## src/rtl/mc_pkg.sv

```systemverilog
// mc_pkg -- shared types and constants for the multicycle controller.
//   state_e   : controller FSM states (4-bit encoding)
//   alu_op_e  : ALU operation class (ADD / SUB / FUNCT)
//   OP_*      : opcode field values, instr[31:26]
//   F_*       : funct field values, instr[5:0]
//   ALU_*     : alu_ctrl encodings driven to the ALU
// Optional feature: MC_ADDI_EN adds the ADDIEX/ADDIWB states.
package mc_pkg;

   typedef enum logic [3:0] {
      S_FETCH    = 4'd0,
      S_DECODE   = 4'd1,
      S_MEMADR   = 4'd2,
      S_MEMREAD  = 4'd3,
      S_MEMWB    = 4'd4,
      S_MEMWRITE = 4'd5,
      S_EXECUTE  = 4'd6,
      S_ALUWB    = 4'd7,
      S_BRANCH   = 4'd8,
`ifdef MC_ADDI_EN
      S_ADDIEX   = 4'd9,
      S_ADDIWB   = 4'd10,
`endif
      S_JUMP     = 4'd11
   } state_e;

   typedef enum logic [1:0] {
      ALUOP_ADD   = 2'b00,
      ALUOP_SUB   = 2'b01,
      ALUOP_FUNCT = 2'b10
   } alu_op_e;

   localparam logic [5:0] OP_LW    = 6'b100011;
   localparam logic [5:0] OP_SW    = 6'b101011;
   localparam logic [5:0] OP_RTYPE = 6'b000000;
   localparam logic [5:0] OP_BEQ   = 6'b000100;
   localparam logic [5:0] OP_ADDI  = 6'b001000;
   localparam logic [5:0] OP_J     = 6'b000010;

   localparam logic [5:0] F_ADD = 6'b100000;
   localparam logic [5:0] F_SUB = 6'b100010;
   localparam logic [5:0] F_AND = 6'b100100;
   localparam logic [5:0] F_OR  = 6'b100101;
   localparam logic [5:0] F_SLT = 6'b101010;

   localparam logic [2:0] ALU_AND = 3'b000;
   localparam logic [2:0] ALU_OR  = 3'b001;
   localparam logic [2:0] ALU_ADD = 3'b010;
   localparam logic [2:0] ALU_SUB = 3'b110;
   localparam logic [2:0] ALU_SLT = 3'b111;

endpackage

```

## src/rtl/alu_decoder.sv

```systemverilog
// alu_decoder -- combinational ALU control decode.
//   alu_op_i   : operation class from the controller FSM
//   funct_i    : instr[5:0], used only for the FUNCT class
//   alu_ctrl_o : ALU operation select
module alu_decoder
   import mc_pkg::*;
(
   input  alu_op_e    alu_op_i,
   input  logic [5:0] funct_i,
   output logic [2:0] alu_ctrl_o
);

   always_comb begin
      alu_ctrl_o = ALU_ADD;
      case (alu_op_i)
         ALUOP_ADD: alu_ctrl_o = ALU_ADD;
         ALUOP_SUB: alu_ctrl_o = ALU_SUB;
         ALUOP_FUNCT: begin
            case (funct_i)
               F_ADD:   alu_ctrl_o = ALU_ADD;
               F_SUB:   alu_ctrl_o = ALU_SUB;
               F_AND:   alu_ctrl_o = ALU_AND;
               F_OR:    alu_ctrl_o = ALU_OR;
               F_SLT:   alu_ctrl_o = ALU_SLT;
               default: alu_ctrl_o = ALU_ADD;  // unknown funct falls back to add
            endcase
         end
         default: alu_ctrl_o = ALU_ADD;
      endcase
   end

endmodule

```

## src/rtl/mc_controller.sv

```systemverilog
// mc_controller -- Moore FSM control unit for a multicycle MIPS subset
// (lw, sw, R-type, beq, j, optional addi).
//   clk, rst_n        : clock, asynchronous active-low reset
//   opcode, funct     : instruction fields from the instruction register
//   zero              : ALU zero flag (qualifies beq)
//   alu_ctrl          : ALU operation select
//   alu_src_a/b       : ALU operand muxes
//   pc_src            : next-PC mux
//   pc_en, ir_write, mem_write, reg_write : write strobes
//   i_or_d, reg_dst, mem_to_reg           : datapath muxes
// Macro MC_ADDI_EN: when defined, opcode 001000 executes as addi;
// otherwise it is treated as an unknown opcode (NOP).
module mc_controller
   import mc_pkg::*;
(
   input  logic       clk,
   input  logic       rst_n,
   input  logic [5:0] opcode,
   input  logic [5:0] funct,
   input  logic       zero,
   output logic [2:0] alu_ctrl,
   output logic       alu_src_a,
   output logic [1:0] alu_src_b,
   output logic [1:0] pc_src,
   output logic       pc_en,
   output logic       ir_write,
   output logic       mem_write,
   output logic       reg_write,
   output logic       i_or_d,
   output logic       reg_dst,
   output logic       mem_to_reg
);

   state_e     state_q, state_d;
   alu_op_e    alu_op;
   logic [2:0] alu_ctrl_s;
   logic       pc_write, branch;
   logic       alu_src_a_s, ir_write_s, mem_write_s, reg_write_s;
   logic       i_or_d_s, reg_dst_s, mem_to_reg_s;
   logic [1:0] alu_src_b_s, pc_src_s;

   always_ff @(posedge clk or negedge rst_n) begin
      if (!rst_n) state_q <= S_FETCH;
      else        state_q <= state_d;
   end

   always_comb begin
      state_d      = S_FETCH;
      alu_op       = ALUOP_ADD;
      pc_write     = 1'b0;
      branch       = 1'b0;
      alu_src_a_s  = 1'b0;
      alu_src_b_s  = 2'b00;
      pc_src_s     = 2'b00;
      ir_write_s   = 1'b0;
      mem_write_s  = 1'b0;
      reg_write_s  = 1'b0;
      i_or_d_s     = 1'b0;
      reg_dst_s    = 1'b0;
      mem_to_reg_s = 1'b0;
      case (state_q)
         S_FETCH: begin
            ir_write_s  = 1'b1;
            pc_write    = 1'b1;
            alu_src_b_s = 2'b01;
            state_d     = S_DECODE;
         end
         S_DECODE: begin
            alu_src_b_s = 2'b11;
            case (opcode)
               OP_LW, OP_SW: state_d = S_MEMADR;
               OP_RTYPE:     state_d = S_EXECUTE;
               OP_BEQ:       state_d = S_BRANCH;
`ifdef MC_ADDI_EN
               OP_ADDI:      state_d = S_ADDIEX;
`endif
               OP_J:         state_d = S_JUMP;
               default:      state_d = S_FETCH;
            endcase
         end
         S_MEMADR: begin
            alu_src_a_s = 1'b1;
            alu_src_b_s = 2'b10;
            state_d     = (opcode == OP_LW) ? S_MEMREAD : S_MEMWRITE;
         end
         S_MEMREAD: begin
            i_or_d_s = 1'b1;
            state_d  = S_MEMWB;
         end
         S_MEMWB: begin
            reg_write_s  = 1'b1;
            mem_to_reg_s = 1'b1;
         end
         S_MEMWRITE: begin
            i_or_d_s    = 1'b1;
            mem_write_s = 1'b1;
         end
         S_EXECUTE: begin
            alu_src_a_s = 1'b1;
            alu_op      = ALUOP_FUNCT;
            state_d     = S_ALUWB;
         end
         S_ALUWB: begin
            reg_write_s = 1'b1;
            reg_dst_s   = 1'b1;
         end
         S_BRANCH: begin
            alu_src_a_s = 1'b1;
            alu_op      = ALUOP_SUB;
            pc_src_s    = 2'b01;
            branch      = 1'b1;
         end
`ifdef MC_ADDI_EN
         S_ADDIEX: begin
            alu_src_a_s = 1'b1;
            alu_src_b_s = 2'b10;
            state_d     = S_ADDIWB;
         end
         S_ADDIWB: begin
            reg_write_s = 1'b1;
         end
`endif
         S_JUMP: begin
            pc_src_s = 2'b10;
            pc_write = 1'b1;
         end
         default: state_d = S_FETCH;
      endcase
   end

   alu_decoder u_alu_decoder (
      .alu_op_i   (alu_op),
      .funct_i    (funct),
      .alu_ctrl_o (alu_ctrl_s)
   );

   // Reset holds the state at FETCH, whose outputs are non-zero; gate every
   // output with rst_n so nothing is driven while reset is asserted.
   assign pc_en      = rst_n & (pc_write | (branch & zero));
   assign ir_write   = rst_n & ir_write_s;
   assign mem_write  = rst_n & mem_write_s;
   assign reg_write  = rst_n & reg_write_s;
   assign i_or_d     = rst_n & i_or_d_s;
   assign reg_dst    = rst_n & reg_dst_s;
   assign mem_to_reg = rst_n & mem_to_reg_s;
   assign alu_src_a  = rst_n & alu_src_a_s;
   assign alu_src_b  = rst_n ? alu_src_b_s : '0;
   assign pc_src     = rst_n ? pc_src_s    : '0;
   assign alu_ctrl   = rst_n ? alu_ctrl_s  : '0;

endmodule
```

## config.mk

```make
export PLATFORM = ihp-sg13g2
export DESIGN_NAME = mc_controller
export DESIGN_NICKNAME = d
export VERILOG_FILES = /design/src/rtl/mc_pkg.sv /design/src/rtl/alu_decoder.sv /design/src/rtl/mc_controller.sv
export SDC_FILE = /design/constraint.sdc
export NUM_CORES = 1
export LEC_CHECK = 0
export BUFFER_PORTS_ARGS = -buffer_cell sg13g2_buf_2
export CELL_PAD_IN_SITES_DETAIL_PLACEMENT = 0
export CELL_PAD_IN_SITES_GLOBAL_PLACEMENT = 1
export CORE_AREA = 35 35 98 101
export CTS_BUF_LIST = sg13g2_buf_2 sg13g2_buf_4 sg13g2_buf_8
export DETAILED_ROUTE_END_ITERATION = 8
export DIE_AREA = 0 0 133 136
export PLACE_DENSITY = 0.67
export SYNTH_ARGS = -nofsm -noshare
export SYNTH_HDL_FRONTEND = slang
export SYNTH_SLANG_ARGS = --single-unit
```

## constraint.sdc

```tcl
create_clock -name clk -period 1.9 [get_ports clk]
set_input_delay 0.19 -clock clk [delete_from_list [all_inputs] [get_ports clk]]
set_output_delay 0.19 -clock clk [all_outputs]
set_load 0.005 [all_outputs]
```

Yosys cells after proc, flatten, opt, wreduce, memory -nomap -nowiden
Cells that the tools add are included.
{ "totals": {"word_cells": 57, "reg_bits": 4, "input_bits": 15, "output_inout_bits": 15} }
{ "op_classes": {"n_mux": 20, "bitwise_logic": 10, "n_reduce_logical": 7, "eq_ne": 19} }
{ "op_table": {"columns": ["operator", "count"], "rows": [
  ["$eq 6x6->1 const B", 6],
  ["$pmux 4 s5", 1],
  ["$eq 4x3->1 const B", 4],
  ["$pmux 4 s4", 1],
  ["$pmux 3 s4", 1],
  ["$and 1x1->1", 9],
  ["$mux 1", 9],
  ["$eq 4x2->1 const B", 2],
  ["$eq 4x4->1 const B", 2],
  ["$pmux 2 s2", 2],
  ["$reduce_or 2->1", 4],
  ["$eq 6x2->1 const B", 1],
  ["$eq 6x3->1 const B", 1],
  ["$logic_not 6->1", 1],
  ["$mux 3", 2],
  ["$pmux 2 s3", 1],
  ["$pmux 3 s2", 1],
  ["$eq 4x1->1 const B", 1],
  ["$logic_not 4->1", 1],
  ["$mux 2", 2],
  ["$reduce_or 3->1", 1],
  ["$eq 2x1->1 const B", 1],
  ["$eq 2x2->1 const B", 1],
  ["$or 1x1->1", 1]
]} }

Logic depth before layout (Yosys ltp)
Gate-level depths: netlist (run 1).
{ "depth": {"ltp_word": 5, "mapped_depth": 5} }

Modules after synthesis
A second synthesis (run 1) with hierarchy kept.
{ "unflattened": {"cells_unflattened": 75, "hier_area_um2": 894.5} }
{ "by_module_without_submodules": {"columns": ["module", "area_each_um2", "seq_area_each_um2", "cells_per_inst", "instances"], "rows": [
  ["mc_controller", 785.6, 196.0, 63, 1],
  ["alu_decoder", 108.9, 0.0, 12, 1]
]} }

Least setup slack after synthesis (run 1)
Ideal clock, no wire load.
{ "synth_path": {"path_type": "register to output", "startpoint": "register state_q[1]", "endpoint": "output alu_ctrl[2]", "path_buffers": 1, "required_ns": 1.710, "path_stages_with_launch": 6, "arrival_ns": 0.677, "slack_ns": 1.033, "path_cell_list": "dfrbpq_1 > buf_16 > nor2b_2 > nand3_1 > inv_1 > a21o_1"} }
{ "synth_via": {"elab_chain_len": 5} }
{ "synth_rtl": {"columns": ["element", "line_no", "rtl"], "rows": [
  ["start: declaration", "mc_controller.sv:34", "state_e state_q, state_d;"],
  ["start signal: assignment", "mc_controller.sv:44", "else state_q <= state_d;"],
  ["$eq 4x4->1 / $eq 4x3->1 (equally long branches)", "mc_controller.sv:61", "case (state_q)"],
  ["$pmux 2 s2 *", "mc_controller.sv:61", null],
  ["$eq 2x2->1 / $eq 2x1->1 (equally long branches)", "alu_decoder.sv:15", "case (alu_op_i)"],
  ["$pmux 3 s2 *", "alu_decoder.sv:15", null],
  ["$mux 3 *", "mc_controller.sv:149", "assign alu_ctrl = rst_n ? alu_ctrl_s : '0;"],
  ["end: declaration", "mc_controller.sv:21", "output logic [2:0] alu_ctrl,"]
]} }
Every way passes the cells marked *; elsewhere a longest branch is shown, timed or not.

Worst setup path in the final report (run 1)
{ "layout_path": {"startpoint": "register state_q[0]", "endpoint": "output alu_ctrl[2]"} }
Same word-level chain as after synthesis.

==> results.ini, run 1 <==
[layout]
net_count_reported_at_finish=119
drive_above_1_share=0.402
max_flop_register=state_q
antenna_cells=0
final_design_area_no_fill_mm2=0.00114
post_layout_nonfiller_instances=102
largest_register_ff_count=4
utilization=0.299
syn_to_final_growth_pct=24.9
reg.largest.list=state_q x4

[power_and_ir_drop]
report.power.total_mw=0.314
netSwitchingFraction=0.313
share_comb_of_total_power=0.399
clkPwrFrac=0.166
powerDensity_mw_per_mm2=276
cellLeakagePower_nw=167
internal_power_mw=0.215
seq_power_share=0.435
irDropWorstVdd_v=0.00267
total_switching_power_mw=0.0983

[worst_setup_path]
critPathLaunch=state_q[0]
critical_path_required_ps=1710
crit_fanout=8
end_kind=primary output
worstRegToRegCells=5
worstReg2RegEnd=state_q[1]
timing.setup.critical_path_class=flip-flop to primary output
wp_data_arrival_ps=1050
critPathCapture=alu_ctrl[2]
worst_setup_path_start_kind=flip-flop
reg2reg_setup_slack_ps=900
rr_startpoint=state_q[2]

[die]
io_pins=30
design.die.area_mm2=0.0181
initial_core_util=0.239
dieHeight_um=136
dieWidth_um=133
core_mm2=0.00380
tapcell.inserted=0
fp-row-count=16

[place]
pre_cts_slack_ps=717
placedCellCount=99
hpwlAfterDp_um=2530
gpl.final_weighted_congestion=0.545
placement.cell_area_mm2=0.00111
portBuffers=29

[sta]
worst_pin_slew_ps=212
finClkSkew_ps=2.42
grt_setup_unrepaired=false
finalHoldViolations=0
period_needed_ps=1240
number_of_max_fanout_violations_in_the_final_report=0
finalMaxSlewViolations=0
timing.slew.headroom=0.915
hold_slack_ps=192
timing.final.setup_violations=0
achievable-frequency_mhz=803
finalSetupTns_ps=0
final.period_utilization=0.655
finalWorstSetupSlack_ps=655

[grt]
groute.usage.overall=0.0219
via_count_of_the_first_global_routing_pass=607
antenna_found_initial=0
wire_length_of_the_first_global_routing_pass_um=4220
grt-ovfl-total=0
maximum_number_of_pins_on_one_net_before_global_route_repair=9

[yosys]
synth_largest_type_area_fraction=0.216
synth_area_um2=909
synth.yosys.warnings=1
syn-instance-count=69
synth.top_cells.by_area=sg13g2_dfrbpq_1, sg13g2_nor2_1, sg13g2_nor3_1
syn-num-nets=84
synth_area_leader_cell=sg13g2_dfrbpq_1
synth_seq_cells=4
synth-seq-area-share=0.216
postSynthAreaPerCell_um2=13.2
ys_dominant_reg_cell=sg13g2_dfrbpq_1
synth.lib_cells_used.distinct=27

[clock_network]
max-clock-path-buffers=2
post-cts-setup-buffers=0
cts_tree=done
tritoncts_num_sinks=4
post_cts_resized=0
clk_root_buffer_cell=sg13g2_buf_2
path_clk_slew_ps=30
total_cts_buffers=3
cts.hold.buffers_added=0
clk_latency_ps=140
cts_max_level=1

[routing]
drt_pre_antenna_iters=4
initialDrtViolationCount=29
metal4_length_um=0
route.detailed.vias_per_inst=5.56
avgRoutedWirePerCell_um=28.0
highest_layer=Metal3
antenna_left=0
num_vias=567
drc=0
drt_wl_total_um=2860
detail_route.wirelength.metal2_um=1400
route.metal3.wl_um=1460

[hold_path]
min-delay-path-class=primary input to flip-flop

[job]
cap_violations=0

[outcome]
run_status=finished clean

==> power groups by stage <==
stage               registers [mW]  clock network, mW  logic [mW]
global route                 0.137             0.0591       0.144
CTS                          0.137             0.0531       0.129
global placement             0.137                  0       0.128
finish                       0.137             0.0520       0.125
detailed placement           0.138                  0       0.129
floorplan                    0.137                  0      0.0992
==> cells by family after synthesis <==
kind of cell              Yosys count  synth area share
buffers and inverters              11             0.152
DFF                                 4             0.216
xor gates and xnor gates            3            0.0479
and+or+nand+nor                    43             0.495
AOI/OAI and AO/OA                   8            0.0898
==> layout by cell type, fill, tap and decap left out, drive strengths merged <==
cell type  instances
a221oi             1
buf               36
nand3              3
nand2              4
nor3               7
or4                1
a21oi              3
nor2b              1
nor4               5
and3               3
xnor2              3
a21o               1
nand2b             6
dfrbpq             4
inv                8
o21ai              3
nor2               8
or2                2
or3                1
nand4              1
nand3b             1
==> Yosys cell counts (all sizes together), types with 2 or more instances <==
library cell	n
and3	3
buf	3
o21ai	3
nor3	7
nor4	5
or2	2
nand3	3
a21oi	3
nand2b	6
inv	8
nor2	8
xnor2	3
dfrbpq	4
nand2	4
==> metal layers <==
metal,track usage,up-vias
Metal2,0.0487,261
Metal1,-,306
Metal5,0,-
Metal4,0,0
Metal3,0.0399,0
==> how the worst min path moves through the flow <==
| stage | startpoint | to | slack (ps) | cells past startpoint |
|---|---|---|---|---|
| floorplan | opcode[4] | state_q[3] | 250 | 1 |
| global placement | opcode[4] | state_q[3] | 330 | 2 |
| detailed placement | state_q[2] | state_q[0] | 330 | 1 |
| CTS | opcode[4] | state_q[3] | 190 | 2 |
| global route | opcode[4] | state_q[3] | 180 | 2 |
| finish | opcode[4] | state_q[3] | 190 | 2 |
==> final cells by class <==
class / instances / area [um^2]
inverter: 8 / 45.4
clock buffer: 3 / 27.2
fill: 285 / 2670
sequential: 4 / 196
timing repair buffer: 33 / 292
multi-input combinational: 54 / 575
==> critical path, stage by stage (launching register included) <==
cell and delay (ps):
sg13g2_dfrbpq_1 180, sg13g2_buf_1 150, sg13g2_inv_1 130, sg13g2_nand3_1 180, sg13g2_inv_1 80, sg13g2_a21o_1 110, sg13g2_buf_2 80
(Power assumes the default switching activity.)
==> inputs of run 2 (changes only) <==
clock period = 1.29 ns   (was 1.9 ns; I/O delays follow)
==> results.ini, run 2 (synthesis results as in run 1) <==
[place]
hpwlAfterDp_um=2510  ; -0.97%
pre_cts_slack_ps=310  ; -407 ps
gpl.final_weighted_congestion=0.538  ; -1.3%
portBuffers=29  ; unchanged
placedCellCount=99  ; unchanged

[layout]
post_layout_nonfiller_instances=102  ; unchanged
layout.cells.most_common_list=sg13g2_buf_2, sg13g2_nor2_1, sg13g2_inv_1
drive_above_1_share=0.402  ; unchanged
max_flop_register=state_q
net_count_reported_at_finish=119  ; unchanged
final-seq-area_um2=196  ; unchanged
layout.filler_cells=279  ; -2.1%
syn_to_final_growth_pct=24.9  ; unchanged
total_area_of_multi_input_combinational_cells_um2=575  ; unchanged
largest_register_ff_count=4  ; unchanged
mostFrequentLayoutCell=sg13g2_buf_2
antenna_cells=0  ; unchanged
reg.largest.list=state_q x4

[worst_setup_path]
max_stage_delay_ps=250  ; +70 ps
end_kind=primary output
crit_path_top_delay_cell=sg13g2_dfrbpq_1
worst_setup_path_start_kind=flip-flop
critical_path_required_ps=1160  ; -550 ps
cp_cell_instances=buf_1, inv_1, nor4_2, nor2_1, o21ai_1, buf_2
timing.setup.critical_path_class=flip-flop to primary output
worst_path_dominant_cell_family=buffers and inverters
crit_fanout=7  ; -1
critPathBufInv=3  ; -1
wp_data_arrival_ps=1000  ; -50 ps

[clock_network]
clk_root_buffer_cell=sg13g2_buf_2
post-cts-setup-buffers=0  ; unchanged
cts_tree=done
total_cts_buffers=3  ; unchanged
max-clock-path-buffers=2  ; unchanged
path_clk_slew_ps=30  ; about the same
cts_max_level=1  ; unchanged
clk_latency_ps=130  ; about the same
tritoncts_num_sinks=4  ; unchanged
post_cts_resized=0  ; unchanged
cts.hold.buffers_added=0  ; unchanged

[die]
tapcell.inserted=0  ; unchanged
core_mm2=0.00380  ; unchanged
dieHeight_um=136  ; unchanged
fp-row-count=16  ; unchanged
dieWidth_um=133  ; unchanged
initial_core_util=0.239  ; unchanged
io_pins=30  ; unchanged
design.die.area_mm2=0.0181  ; unchanged

[hold_path]
min-delay-path-class=primary input to flip-flop

[routing]
initialDrtViolationCount=20  ; -31%
drt_wl_total_um=2820  ; -1.3%
route.metal3.wl_um=1360  ; -6.9%
metal4_length_um=10  ; +10 um
num_vias=542  ; -4.4%
detail_route.wirelength.metal2_um=1450  ; +3.8%
drt_pre_antenna_iters=3  ; -1
drc=0  ; unchanged
route.detailed.vias_per_inst=5.31  ; -4.4%
antenna_left=0  ; unchanged
avgRoutedWirePerCell_um=27.6  ; -1.3%

[sta]
finClkSkew_ps=0.315  ; -2.10 ps
timing.slew.headroom=0.908  ; -0.00757
finalHoldViolations=0  ; unchanged
final.period_utilization=0.872
timing.final.setup_violations=0  ; unchanged
finalWorstSetupSlack_ps=166  ; -490 ps
finalSetupTns_ps=0  ; unchanged
number_of_max_fanout_violations_in_the_final_report=0  ; unchanged
achievable-frequency_mhz=889
worst_pin_slew_ps=231  ; +19.0 ps
finalMaxSlewViolations=0  ; unchanged
grt_setup_unrepaired=false
period_needed_ps=1120

[grt]
groute.usage.overall=0.0212  ; -0.000720
antenna_found_initial=0  ; unchanged
via_count_of_the_first_global_routing_pass=545  ; -10%
maximum_number_of_pins_on_one_net_before_global_route_repair=9  ; unchanged
wire_length_of_the_first_global_routing_pass_um=4020  ; -4.6%
grt-ovfl-total=0  ; unchanged

[power_and_ir_drop]
report.power.total_mw=0.458  ; +46%
cellLeakagePower_nw=168  ; +0.47%
powerDensity_mw_per_mm2=403  ; +46%
irDropWorstVdd_v=0.00222  ; -17%

[outcome]
run_status=finished clean

[job]
cap_violations=0  ; unchanged

-- run 2: report_power, final --
group,total [mW],switching (mW),internal [mW]
sequential,0.208,0.0142,0.194
clock,0.0748,0.0294,0.0453
combinational,0.175,0.0965,0.0783
total,0.458,0.140,0.317
-- run 2: area by class of cell --
type | instances | area share
repair buffers | 33 | 0.257
inverters | 8 | 0.0399
clock buffers | 3 | 0.0240
flip-flops and latches | 4 | 0.173
multi-input cells | 54 | 0.506
-- run 2: worst paths after layout --
check                      cells past startpoint    endpoint  slack (ps)       start
max                                            6       pc_en         170  state_q[1]
min                                            2  state_q[3]         130   opcode[4]
max reg2reg                                    5  state_q[1]         350  state_q[1]
min reg2reg                                    1  state_q[0]         370  state_q[3]
max in group asynchronous                      2  state_q[3]         930       rst_n
min in group asynchronous                      2  state_q[0]         340       rst_n
-- run 2: worst register-to-register path, stage delays in order, from the launching register on --
cell             delay [ps]
sg13g2_dfrbpq_1         230
sg13g2_buf_1            130
sg13g2_nand2b_2         140
sg13g2_nor4_2           150
sg13g2_a21oi_1           70
sg13g2_o21ai_1           90
-- run 2: through the flow --
stage | util | hold slack, ps | instance area, um^2
after floorplan | - | 185 | 909
after global placement | 0.292 | 274 | 1110
after detailed placement | 0.292 | 272 | 1110
after CTS | 0.299 | 127 | 1140
after global routing | 0.299 | 126 | 1140
final | 0.299 | 130 | 1140
-- run 2: routing by layer --
metal	GRT usage	part of all wire
Metal2	0.0499	0.52
Metal3	0.0363	0.48
Metal4	0	0.0035
Metal5	0	0
==> inputs of run 3 (changes only) <==
CTS_BUF_LIST = sg13g2_buf_4 sg13g2_buf_8 sg13g2_buf_16   (was sg13g2_buf_2 sg13g2_buf_4 sg13g2_buf_8)
==> results.ini, run 3 (synthesis results as in run 1) <==
[routing]
num_vias=545  ; +0.55%
route.detailed.vias_per_inst=5.34  ; +0.55%
antenna_left=0  ; unchanged
avgRoutedWirePerCell_um=27.7  ; +0.39%
detail_route.wirelength.metal2_um=1460  ; +0.34%
drc=0  ; unchanged
initialDrtViolationCount=27  ; +35%
drt_pre_antenna_iters=3  ; unchanged
highest_layer=Metal4
route.metal3.wl_um=1360  ; +0.37%
drt_wl_total_um=2830  ; +0.39%
metal4_length_um=10  ; unchanged

[place]
gpl.final_weighted_congestion=0.538  ; unchanged
portBuffers=29  ; unchanged
pre_cts_slack_ps=310  ; unchanged
hpwlAfterDp_um=2510  ; unchanged
placement.cell_area_mm2=0.00111  ; unchanged
placedCellCount=99  ; unchanged

[die]
core_mm2=0.00380  ; unchanged
initial_core_util=0.239  ; unchanged
dieWidth_um=133  ; unchanged
dieHeight_um=136  ; unchanged
tapcell.inserted=0  ; unchanged
design.die.area_mm2=0.0181  ; unchanged
fp-row-count=16  ; unchanged
io_pins=30  ; unchanged

[sta]
finalWorstSetupSlack_ps=146  ; -19.2 ps
final.period_utilization=0.887  ; +0.0148
finalHoldViolations=0  ; unchanged
grt_setup_unrepaired=false
number_of_max_fanout_violations_in_the_final_report=0  ; unchanged
achievable-frequency_mhz=874  ; -1.7%
timing.final.setup_violations=0  ; unchanged
timing.slew.headroom=0.908  ; unchanged
worst_pin_slew_ps=231  ; unchanged
finalSetupTns_ps=0  ; unchanged
period_needed_ps=1140  ; +19.2 ps
finalMaxSlewViolations=0  ; unchanged
finClkSkew_ps=0.514  ; +0.200 ps

[layout]
max_flop_register=state_q
drive_above_1_share=0.402  ; unchanged
final_design_area_no_fill_mm2=0.00115  ; +1.4%
antenna_cells=0  ; unchanged
post_layout_nonfiller_instances=102  ; unchanged
syn_to_final_growth_pct=26.7
largest_register_ff_count=4  ; unchanged
net_count_reported_at_finish=119  ; unchanged
layout.filler_cells=281  ; +0.72%
layout.cells.most_common_list=sg13g2_buf_2, sg13g2_nor2_1, sg13g2_inv_1
reg.largest.list=state_q x4
mostFrequentLayoutCell=sg13g2_buf_2

[worst_setup_path]
wp_data_arrival_ps=1010  ; about the same
cp_cell_instances=buf_1, inv_1, nor4_2, nor2_1, o21ai_1, buf_2
critical_path_required_ps=1160  ; about the same
worst_setup_path_start_kind=flip-flop
reg2reg_setup_slack_ps=350  ; about the same
end_kind=primary output
crit_fanout=7  ; unchanged
worstRegToRegCells=5  ; unchanged
timing.setup.critical_path_class=flip-flop to primary output
crit_path_top_delay_cell=sg13g2_dfrbpq_1
rr_startpoint=state_q[1]
worstReg2RegEnd=state_q[1]
max_stage_delay_ps=250  ; about the same

[clock_network]
tritoncts_num_sinks=4  ; unchanged
path_clk_slew_ps=30  ; about the same
clk_root_buffer_cell=sg13g2_buf_4
total_cts_buffers=3  ; unchanged
clk_latency_ps=150  ; +20 ps
post_cts_resized=0  ; unchanged
max-clock-path-buffers=2  ; unchanged
cts.hold.buffers_added=0  ; unchanged
cts_tree=done
cts_max_level=1  ; unchanged
post-cts-setup-buffers=0  ; unchanged

[job]
cap_violations=0  ; unchanged

[hold_path]
worst_hold_path.num_cells=2  ; unchanged
worst_hold_startpoint=opcode[4]
holdPathEnd=state_q[3]
min-delay-path-class=primary input to flip-flop

[grt]
antenna_found_initial=0  ; unchanged
via_count_of_the_first_global_routing_pass=547  ; +0.37%
maximum_number_of_pins_on_one_net_before_global_route_repair=9  ; unchanged
grt-ovfl-total=0  ; unchanged
groute.usage.overall=0.0213  ; +0.0000553
wire_length_of_the_first_global_routing_pass_um=4030  ; +0.20%

[power_and_ir_drop]
powerDensity_mw_per_mm2=435  ; +7.9%
report.power.total_mw=0.501  ; +9.4%
irDropWorstVdd_v=0.00361  ; +63%
cellLeakagePower_nw=167  ; -0.66%

[outcome]
run_status=finished clean

[run 3: changes by cell type in the layout (fill, tap and decap cells not counted)]
cell and delta:
sg13g2_buf_4 +3, sg13g2_buf_2 -3
[run 3: area by class of cell]
type,count,area (um^2),area share
timing repair buffer,33,292,0.254
clock buffer,3,43.5,0.0378
inverter,8,45.4,0.0394
multi-input combinational,54,575,0.499
sequential,4,196,0.170
[run 3: critical path: cells and delay by family, from the launching register on]
family,cells,cell delay [ps]
AOI/OAI and AO/OA,1,50
and+or+nand+nor,2,240
buffers and inverters,3,320
DFF,1,250
[run 3: routing by layer]
metal	GRT usage	up-vias
Metal1	-	308
Metal2	0.0502	233
Metal3	0.0363	4
Metal4	0	0
Metal5	0	-
[run 3: stage by stage]
stage          hold slack (ps)   util
2_1_floorplan              185      -
6_report                   111  0.303
4_1_cts                    109  0.303
3_3_place_gp               274  0.292
5_1_grt                    111  0.303
3_5_place_dp               272  0.292
[run 3: how the worst max path moves through the flow]
stage | slack [ps] | start | end
2_1_floorplan | 480 | state_q[1] | alu_ctrl[2]
5_1_grt | 30 | state_q[1] | pc_en
4_1_cts | 130 | state_q[1] | pc_en
3_3_place_gp | 330 | state_q[1] | alu_ctrl[2]
3_5_place_dp | 310 | state_q[1] | alu_ctrl[2]
6_report | 150 | state_q[1] | pc_en
[run 3: power breakdown]
part	internal [mW]	total, mW	switching, mW
clock	0.0843	0.118	0.0334
sequential	0.194	0.208	0.0142
combinational	0.0783	0.175	0.0966
total	0.357	0.501	0.144
